===== config.mk =====
export PLATFORM = asap7
export DESIGN_NAME = multicycle_ctrl
export DESIGN_NICKNAME = d
export VERILOG_FILES = /design/src/rtl/multicycle_ctrl.sv
export SDC_FILE = /design/constraint.sdc
export NUM_CORES = 1
export LEC_CHECK = 0
export BUFFER_PORTS_ARGS = -buffer_cell BUFx2_ASAP7_75t_R
export CAP_MARGIN = 20
export CORE_UTILIZATION = 35
export CORNER = TC
export CTS_CLUSTER_SIZE = 30
export DETAILED_ROUTE_END_ITERATION = 10
export GPL_ROUTABILITY_DRIVEN = 1
export PLACE_DENSITY = 0.7
export SYNTH_ARGS = -nofsm -noshare
export SYNTH_HDL_FRONTEND = slang
export SYNTH_SLANG_ARGS = --single-unit

===== constraint.sdc =====
# times in ps, capacitances in fF
create_clock -name clk -period 347 [get_ports clk]
set_input_delay 69.4 -clock clk [delete_from_list [all_inputs] [get_ports clk]]
set_output_delay 69.4 -clock clk [all_outputs]
set_load 2 [all_outputs]

===== src/rtl/multicycle_ctrl.sv =====
// Multicycle MIPS-subset controller.
// Walks FETCH/DECODE/EXEC/MEM/WB per instruction, latching opcode and funct
// in FETCH so that every control output follows the latched fields and never
// the live instruction bus. Also counts retired instructions.
module multicycle_ctrl (
  input  logic        clk,
  input  logic        reset,
  input  logic [31:0] instr,
  output logic        IRWrite,
  output logic        PCWrite,
  output logic [1:0]  npcsel,
  output logic [1:0]  RegDst,
  output logic        ALUSrc,
  output logic [1:0]  MemtoReg,
  output logic [1:0]  EXTop,
  output logic [1:0]  ALUctr,
  output logic        MemWrite,
  output logic        RegWrite,
  output logic [2:0]  state,
  output logic        illegal,
  output logic [31:0] icount
);

  typedef enum logic [2:0] {
    FETCH  = 3'd0,
    DECODE = 3'd1,
    EXEC   = 3'd2,
    MEM    = 3'd3,
    WB     = 3'd4
  } ctrlState_t;

  typedef enum logic [3:0] {
    K_ADDU, K_SUBU, K_JR, K_ORI, K_LUI, K_LW, K_SW, K_BEQ, K_JAL, K_BAD
  } instrKind_t;

  ctrlState_t curState;
  instrKind_t kind;
  logic [5:0] opReg;
  logic [5:0] functReg;
  logic       lastState;
  logic       unusedInstrBits;

  // The register and immediate fields are consumed by the datapath, not here.
  assign unusedInstrBits = ^instr[25:6];

  assign state = curState;

  // Classify the latched opcode/funct pair; anything unrecognised is illegal.
  always_comb begin
    kind = K_BAD;
    case (opReg)
      6'b000000: begin
        case (functReg)
          6'b100001: kind = K_ADDU;
          6'b100011: kind = K_SUBU;
          6'b001000: kind = K_JR;
          default:   kind = K_BAD;
        endcase
      end
      6'b001101: kind = K_ORI;
      6'b001111: kind = K_LUI;
      6'b100011: kind = K_LW;
      6'b101011: kind = K_SW;
      6'b000100: kind = K_BEQ;
      6'b000011: kind = K_JAL;
      default:   kind = K_BAD;
    endcase
  end

  // Control outputs from state plus instruction kind; reset low silences them all.
  always_comb begin
    IRWrite   = 1'b0;
    PCWrite   = 1'b0;
    npcsel    = 2'b00;
    RegDst    = 2'b00;
    ALUSrc    = 1'b0;
    MemtoReg  = 2'b00;
    EXTop     = 2'b00;
    ALUctr    = 2'b00;
    MemWrite  = 1'b0;
    RegWrite  = 1'b0;
    illegal   = 1'b0;
    lastState = 1'b0;
    if (reset) begin
      case (curState)
        DECODE:  lastState = (kind == K_JR) || (kind == K_BAD);
        EXEC:    lastState = (kind == K_BEQ);
        MEM:     lastState = (kind == K_SW);
        WB:      lastState = 1'b1;
        default: lastState = 1'b0;
      endcase
      IRWrite  = (curState == FETCH);
      PCWrite  = lastState;
      RegWrite = (curState == WB);
      MemWrite = (curState == MEM) && (kind == K_SW);
      illegal  = (curState == DECODE) && (kind == K_BAD);
      if (curState != FETCH) begin
        case (kind)
          K_ADDU: begin RegDst = 2'b01; ALUctr = 2'b00; end
          K_SUBU: begin RegDst = 2'b01; ALUctr = 2'b01; end
          K_JR:   npcsel = 2'b11;
          K_ORI:  begin ALUSrc = 1'b1; ALUctr = 2'b10; EXTop = 2'b00; end
          K_LUI:  begin ALUSrc = 1'b1; ALUctr = 2'b10; EXTop = 2'b10; end
          K_LW:   begin ALUSrc = 1'b1; EXTop = 2'b01; MemtoReg = 2'b01; end
          K_SW:   begin ALUSrc = 1'b1; EXTop = 2'b01; end
          K_BEQ:  begin npcsel = 2'b01; ALUctr = 2'b01; end
          K_JAL:  begin npcsel = 2'b10; RegDst = 2'b10; MemtoReg = 2'b10; end
          default: npcsel = 2'b00;
        endcase
      end
    end
  end

  // State sequencing, field latching in FETCH and retired-instruction counting.
  always_ff @(posedge clk) begin
    if (!reset) begin
      curState <= FETCH;
      opReg    <= 6'd0;
      functReg <= 6'd0;
      icount   <= 32'd0;
    end else begin
      if (PCWrite) begin
        icount <= icount + 32'd1;
      end
      case (curState)
        FETCH: begin
          opReg    <= instr[31:26];
          functReg <= instr[5:0];
          curState <= DECODE;
        end
        DECODE: begin
          if (kind == K_JAL) begin
            curState <= WB;
          end else if ((kind == K_JR) || (kind == K_BAD)) begin
            curState <= FETCH;
          end else begin
            curState <= EXEC;
          end
        end
        EXEC: begin
          if ((kind == K_LW) || (kind == K_SW)) begin
            curState <= MEM;
          end else if (kind == K_BEQ) begin
            curState <= FETCH;
          end else begin
            curState <= WB;
          end
        end
        MEM: begin
          if (kind == K_LW) begin
            curState <= WB;
          end else begin
            curState <= FETCH;
          end
        end
        WB:      curState <= FETCH;
        default: curState <= FETCH;
      endcase
    end
  end

endmodule

==> results of run 1 <==
==> per-layer routing <==
| metal | GRT usage [%] | up-vias |
|---|---|---|
| M7 | 0 | - |
| M6 | 0 | 0 |
| M5 | 1.58 | 0 |
| M4 | 3.33 | 28 |
| M3 | 14.1 | 217 |
| M2 | 15.9 | 1860 |
| M1 | - | 1424 |
==> worst max-delay path by stage <==
stage	end	slack (ps)	cells after the start	from
CTS	ALUSrc	-62	8	opReg[0]
floorplan	icount[26]	-4	8	icount[2]
finish	PCWrite	-61	8	opReg[3]
detailed placement	ALUSrc	-7	8	opReg[3]
global route	ALUSrc	-71	10	opReg[3]
global placement	icount[23]	-4	7	icount[0]
==> power by group through the flow <==
stage,combinational (mW),clock [mW],sequential [mW]
finish,0.143,0.0850,0.177
global route,0.149,0.0921,0.178
CTS,0.139,0.0867,0.177
detailed placement,0.121,0,0.184
global placement,0.120,0,0.184
floorplan,0.0899,0,0.183
==> sequential cells by signal (all words and copies together), names as in the netlist <==
signal / count
icount: 32
functReg: 6
state: 3
opReg: 6
==> cell type report <==
type	count	area, sq um
Fill cell	593	59.1
Multi-Input combinational cell	213	23.9
Sequential cell	47	13.7
Timing Repair Buffer	117	10.7
Inverter	59	2.65
Tap cell	78	2.27
Clock buffer	6	0.583
Clock inverter	2	0.146
==> cell usage in the layout, fill, tap and decap left out, drive strengths merged, types with 3 or more instances in the layout <==
cell type / instances
AND2: 14
AND3: 21
AND4: 16
AND5: 10
AO21: 19
AO32: 15
AOI21: 3
AOI211: 5
BUF: 123
DFFHQN: 47
INV: 61
NAND2: 4
NOR2: 9
NOR3: 4
OA21: 14
OA211: 7
OA31: 5
OAI21: 8
OR2: 12
OR3: 27
OR4: 8
OR5: 4
==> synth_stat cells (all sizes together) (9+ instances only) <==
cell    number  area (sq um)
DFFHQN      47          13.7
AND5        10          1.17
OR2         12          1.05
OR3         27          2.38
AND3        21          1.85
INV         59          2.58
AND4        16          1.65
AO21        19          1.72
BUF         24          1.88
AO32        15          1.75
OA21        14          1.43
AND2        14          1.22
NOR2         9         0.846
==> stage by stage <==
| stage | setup TNS, ps | utilization [%] |
|---|---|---|
| global route | -1304 | 47.8 |
| detailed placement | -27.7 | 44.6 |
| global placement | -7.86 | 44.6 |
| finish | -796 | 47.8 |
| CTS | -677 | 47.2 |
| floorplan | -19.9 | - |
==> what timing repair did <==
action | 4_1_cts | 5_1_grt
hold buffers | 0 | 0
cloned | 2 | 1
gates resized for setup | 29 | 9
endpoints found under the setup margin | 17 | 44
pin swaps | 33 | 26
setup buffers | 9 | 2
==> cell families after synthesis <==
group                  Yosys count  share of synthesized area, %
AO/OA/AOI/OAI                   81                          24.1
XOR/XNOR                         2                         0.783
buffers and inverters           83                          10.9
flip-flops                      47                          33.5
AND/OR/NAND/NOR                130                          30.7
==> critical path: stages (launching register included) <==
cell,delay (ps)
DFFHQNx1,62
BUFx3,24
AND3x4,27
AND4x2,41
AO32x1,30
AO22x2,25
AO221x1,28
AND2x4,24
BUFx6f,16
==> results.toml, run 1 <==
[global_routing]
grt_pass1_vias = 3370
grt_max_degree = 54
overflow = 0
grt_pass1_wl_mm = 1.55
grt_util_all_layers_pct = 7.17

[pwr]
pwr-share-seq_pct = 43.7
switching_share_pct = 33.1
power-per-cell-area_nw_per_um2 = 7500
leakagePower_nw = 56.2
total_power_mw = 0.405
p_sw_mw = 0.134
comb_power_share_pct = 35.3
p_clk_share_pct = 21.0
peakVddDrop_mv = 4.03
p_int_mw = 0.271

[route]
firstDrtPassIters = 4
m4_wirelength_microns = 105
wirelength_microns = 968
wl_m2_microns = 357
drc = 0
antenna_left = 0
vias = 3529
wire_per_inst_microns = 1.85
top_layer_used = "M5"
drt_iter0_drc = 59
avgViaCountPerCell = 6.76
wl_m3_microns = 485

[worst_setup_path]
reg2reg_to = "icount[23]"
required_ps = 278
arrival_ps = 339
startpoint_type = "flip-flop"
crit_type = "reg2out"
reg2reg_depth = 10
crit-reg2reg-launch = "opReg[3]"
r2r_slack_ps = -26
worstPathMaxFanout = 4
worst_setup_path_end_kind = "primary output"

[synth]
syn_avg_cell_area_sq_um = 0.119
ys_warn_count = 1
synth_ff_type = "DFFHQNx1"
ys_types = 35
synth_cells = 343
ys_seq_area_share_pct = 33.5
synth-seq-cells = 47
syn_area_sq_um = 41.0
ys_async_sr_fraction_pct = 0
synth_fp_nets = 377

[placed_design]
hpwl_microns = 688
gp_congestion = 0.545
io_buffer_count = 64
placed_area_sq_um = 50.5
numPlacedInstances = 501
pre_cts_slack_ps = -7.10

[outcome]
violations = "setup timing"
status = "finished with violations"

[timing]
rsz0062_at_grt = "true"
fmax_ghz = 2.45
slew_headroom_pct = 73.1
clock-skew-final_ps = 3.46
setup_slack_ps = -61.0
worstMarginPinSlew_ps = 86.0
hold_slack_ps = 26.5
finalSetupViolCount = 43
slew_viol_final = 0
hold_violations = 0
fin_crit_ps = 408
min_period_over_period_pct = 118

[floorplan]
die_w_microns = 12.8
fp.dieH_microns = 12.8
io_pins = 85
dieArea_sq_um = 164
row_count = 39
initial_core_util_pct = 36.2
core_sq_um = 113

[cells_and_area]
instances_no_fill = 522
drive_gt1_share_pct = 45.7
nets = 477
diodes = 0
stdcell_area_sq_um = 54.0
area_growth_pct = 31.9

[clocking]
clk_pin_slew_ps = 27
htreeDepth = 2
clock_sinks = 47
cts_tree = "done"
root_buffer = "BUFx4"
clock_path_buffers = 2
numCtsBuffers = 5
insertion_delay_ps = 59

[flow_run]
cap_violations = 0

[min_path]
holdPathEnd = "opReg[3]"
hold_path_class = "in2reg"
hold_path_depth = 2
min_from = "instr[29]"
Power figures use the tool's default switching activity.
==> run 2, diff against run 1 <==
- CORE_ASPECT_RATIO: unset -> 0.6
==> run 2 against run 1 <==
Against the previous run:
- the flow still finishes with violations (setup timing)
- sequential cell count unchanged
- fmax shrank 1.5%
- power grew 9.0%
==> results.toml, run 2 (synthesized netlist as in run 1, its figures left out) <==
[timing]
setup_slack_ps = -67.2
rsz0062_at_grt = "true"
slew_viol_final = 0
clock-skew-final_ps = 5.33
slew_headroom_pct = 55.8
min_period_over_period_pct = 119
hold_violations = 0
fmax_ghz = 2.41
worstMarginPinSlew_ps = 141
finalSetupViolCount = 39
fin_crit_ps = 414
tns_ps = -880

[clocking]
numCtsBuffers = 5
clock_path_buffers = 2
insertion_delay_ps = 60
clk_pin_slew_ps = 30
cts_tree = "done"
root_buffer = "BUFx4"
cts_hold_buf = 0
clock_sinks = 47
htreeDepth = 2

[pwr]
pwr-share-seq_pct = 40.1
comb_power_share_pct = 40.3
switching_share_pct = 32.8
leakagePower_nw = 60.4
peakVddDrop_mv = 2.74
power-per-cell-area_nw_per_um2 = 7810
p_int_mw = 0.297
p_sw_mw = 0.145
total_power_mw = 0.442
p_clk_share_pct = 19.5

[floorplan]
fp.dieH_microns = 10.4
io_pins = 85
dieArea_sq_um = 166
row_count = 30
initial_core_util_pct = 36.3
core_sq_um = 113
die_w_microns = 16.0

[worst_setup_path]
startpoint_type = "flip-flop"
crit_type = "reg2out"
crit_slowest_cell = "DFFHQNx2"
worstPathMaxFanout = 6
cp_cell_sequence = "BUFx3, OR3x1, AOI21x1, OA31x2, AND5x2, AO32x1, OR2x2, BUFx6f"
crit-reg2reg-launch = "opReg[2]"
arrival_ps = 345
critPathLaunch = "opReg[2]"
worst_setup_path_end_kind = "primary output"
required_ps = 278
slowest_delay_ps = 79

[cells_and_area]
area_growth_pct = 38.1
mostFrequentLayoutCell = "BUFx3"
drive_gt1_share_pct = 49.7
layout_common_cells = "BUFx3, BUFx2, INVx1, DFFHQNx1, OR3x1"
diodes = 0
stdcell_area_sq_um = 56.6
largest_reg_flops = 32
reg_top3 = "icount x32, functReg x6, opReg x6"
nets = 496
regMostFlops = "icount"
instances_no_fill = 523

[min_path]
hold_path_class = "in2reg"
min_from = "instr[28]"

[global_routing]
grt_max_degree = 54
grt_util_all_layers_pct = 7.39
grt_pass1_vias = 3319
overflow = 0
grt_pass1_wl_mm = 1.62

[placed_design]
placed_area_sq_um = 49.7
gp_congestion = 0.592
hpwl_microns = 729
numPlacedInstances = 484
io_buffer_count = 64

[route]
wirelength_mm = 1.05
drt_iter0_drc = 108
antenna_left = 0
avgViaCountPerCell = 7.14
firstDrtPassIters = 4
wire_per_inst_microns = 2.00
drc = 0
vias = 3733

[outcome]
violations = "setup timing"
status = "finished with violations"

[flow_run]
cap_violations = 0
[run 2: worst paths after layout]
path                     end  slack [ps]  cells past startpoint
hold reg to reg   icount[23]          62                      1
hold / removal      opReg[2]          24                      2
setup / recovery      ALUSrc         -67                      8
setup reg to reg   icount[6]         -30                     11
[run 2: power groups by stage]
| stage | Clock, mW | Combinational, mW | Sequential, mW |
|---|---|---|---|
| global route | 0.0914 | 0.185 | 0.178 |
| finish | 0.0863 | 0.178 | 0.177 |
| CTS | 0.0871 | 0.147 | 0.177 |
| detailed placement | 0 | 0.119 | 0.184 |
| floorplan | 0 | 0.0899 | 0.183 |
| global placement | 0 | 0.118 | 0.184 |
[run 2: what timing repair did]
action                     CTS  global route
cloned                       3             2
setup endpoints to repair   19            46
pin swaps                   26            32
gates resized for setup     29            35
setup buffers               12            17
[run 2: layer usage]
metal	wire length [microns]	GRT usage, %	up-vias
M7	0	0	-
M2	445	19.3	1972
M4	139	3.46	39
M3	440	12.0	260
M5	23	1.57	0
M6	0	0	0
M1	-	-	1462
[run 2: final cells by class]
| class | instances | area, sq um |
|---|---|---|
| Tap cell | 60 | 1.75 |
| Fill cell | 539 | 56.2 |
| Sequential cell | 47 | 13.7 |
| Multi-Input combinational cell | 213 | 24.8 |
| Clock inverter | 2 | 0.146 |
| Clock buffer | 6 | 0.583 |
| Timing Repair Buffer | 136 | 13.0 |
| Inverter | 59 | 2.64 |
[run 2: worst max-delay path: cells and delay by family (launching register included)]
kind                   cells  cell delay, ps
flip-flops                 1              79
AO/OA/AOI/OAI              3              75
buffers and inverters      2              44
AND/OR/NAND/NOR            3              86
[run 2: metrics by stage]
step	util (%)	worst slack, ps	hold WS [ps]
2_1_floorplan	-	-4.07	54.6
3_3_place_gp	44.1	-0.751	60.1
4_1_cts	46.9	-63.7	25.8
5_1_grt	50.2	-75.3	23.3
3_5_place_dp	44.1	-4.23	61.9
6_report	50.2	-67.2	24.1
==> run 3, diff against run 2 <==
--- a/constraint.sdc
+++ b/constraint.sdc
@@ -4,2 +4,2 @@
 set_output_delay 69.4 -clock clk [all_outputs]
-set_load 2 [all_outputs]
+set_load 10 [all_outputs]
==> run 3 against run 2 <==
Against the previous run:
- critical endpoint unchanged
- the run still ends with setup timing unresolved
- clock power fell by 10%
- register-to-register slack improved by 16 ps
- via count rose by 1.2%
==> results.toml, run 3 (synthesized netlist as in run 1, its figures left out) <==
[clocking]
insertion_delay_ps = 58
clk_pin_slew_ps = 25
clock_sinks = 47
cts_tree = "done"
htreeDepth = 2
root_buffer = "BUFx4"
clock_path_buffers = 2
numCtsBuffers = 5

[min_path]
hold_path_class = "in2reg"
holdPathEnd = "opReg[3]"
hold_path_depth = 2
min_from = "instr[29]"

[timing]
min_period_over_period_pct = 120
slew_viol_final = 0
tns_ps = -659
hold_violations = 0
setup_slack_ps = -70.0
finalSetupViolCount = 35
hold_slack_ps = 28.7
worstMarginPinSlew_ps = 153
rsz0062_at_grt = "true"
fin_crit_ps = 417
slew_headroom_pct = 52.0
clock-skew-final_ps = 3.91
fmax_ghz = 2.40

[worst_setup_path]
required_ps = 278
r2r_slack_ps = -14
crit_type = "reg2out"
crit-reg2reg-launch = "opReg[3]"
worst_setup_path_end_kind = "primary output"
worstPathMaxFanout = 4
startpoint_type = "flip-flop"
arrival_ps = 348
reg2reg_depth = 11
reg2reg_to = "icount[25]"

[cells_and_area]
multi_input_area_sq_um = 25.4
mostFrequentLayoutCell = "BUFx3"
largest_reg_flops = 32
nets = 505
instances_no_fill = 530
area_growth_pct = 42.9
regArea_sq_um = 13.7
stdcell_area_sq_um = 58.5
drive_gt1_share_pct = 50.9
regMostFlops = "icount"
fillers = 562
reg_top3 = "icount x32, functReg x6, opReg x6"
diodes = 0
post-route-util_pct = 51.9
layout_common_cells = "BUFx3, INVx1, BUFx2, DFFHQNx1, BUFx6f"

[outcome]
status = "finished with violations"
violations = "setup timing"

[pwr]
leakagePower_nw = 64.9
p_sw_mw = 0.152
comb_power_share_pct = 43.1
switching_share_pct = 34.0
p_clk_share_pct = 17.3
peakVddDrop_mv = 2.08
total_power_mw = 0.446
pwr-share-seq_pct = 39.6
p_int_mw = 0.295
power-per-cell-area_nw_per_um2 = 7630

[floorplan]
die_w_microns = 16.0
row_count = 30
core_sq_um = 113
io_pins = 85
dieArea_sq_um = 166
initial_core_util_pct = 36.3
fp.dieH_microns = 10.4

[route]
antenna_left = 0
vias = 3778
wire_per_inst_microns = 2.03
drt_iter0_drc = 98
avgViaCountPerCell = 7.13
wirelength_mm = 1.08
drc = 0
firstDrtPassIters = 4

[placed_design]
pre_cts_slack_ps = -20.1
hpwl_microns = 752
io_buffer_count = 64
numPlacedInstances = 497
placed_area_sq_um = 51.4
gp_congestion = 0.573

[global_routing]
grt_pass1_wl_mm = 1.68
grt_max_degree = 54
m2_usage_pct = 18.8
grt_util_all_layers_pct = 7.63
gr-usage-m3_pct = 13.7
busiest_layer = "M2"
grt_pass1_vias = 3394
use_m4_pct = 3.27
overflow = 0

[flow_run]
cap_violations = 0
run 3: changes by cell type in the layout (fill, tap and decap cells not counted), sizes merged:
| cell | previous run | this run |
|---|---|---|
| BUF | 142 | 151 |
| INV | 61 | 59 |
run 3: critical path, stage by stage (launching register included):
cell,delay (ps)
DFFHQNx1,64
BUFx3,30
OR3x1,30
AOI21x1,14
OA31x2,35
AND5x2,39
AO32x1,32
OR2x6,25
BUFx12f,18
run 3: worst max path at each step:
stage / cells after the start / slack (ps) / from / to
after floorplan: 7 / -16 / opReg[1] / ALUSrc
after global placement: 8 / -20 / opReg[3] / PCWrite
after detailed placement: 9 / -20 / opReg[0] / ALUSrc
after CTS: 9 / -66 / opReg[5] / ALUSrc
after global routing: 8 / -79 / opReg[0] / ALUSrc
final: 8 / -70 / opReg[0] / ALUSrc
run 3: cell type report:
class / count / area share (%)
multi-input combinational: 213 / 43.4
clock buffer: 6 / 0.996
sequential: 47 / 23.4
timing repair buffer: 145 / 24.6
inverter: 59 / 4.53
tap: 60 / 2.99
run 3: power by group through the flow:
stage                     sequential (mW)  clock, mW  combinational (mW)
after floorplan                     0.183          0               0.104
after global placement              0.184          0               0.144
after detailed placement            0.184          0               0.145
after CTS                           0.177     0.0788               0.174
after global routing                0.177     0.0827               0.199
final                               0.177     0.0774               0.192
run 3: routing by layer:
| metal | up-vias | wire length, microns |
|---|---|---|
| M4 | 44 | 136 |
| M3 | 261 | 471 |
| M1 | 1478 | - |
| M5 | 0 | 27 |
| M2 | 1995 | 441 |
| M7 | - | 0 |
| M6 | 0 | 0 |
run 3: timing repair:
action / 4_1_cts / 5_1_grt
pin swaps: 21 / 29
setup buffers: 17 / 9
cloned: 2 / 3
resized for setup: 59 / 21
setup endpoints to repair: 29 / 43
hold buffers: 0 / 0
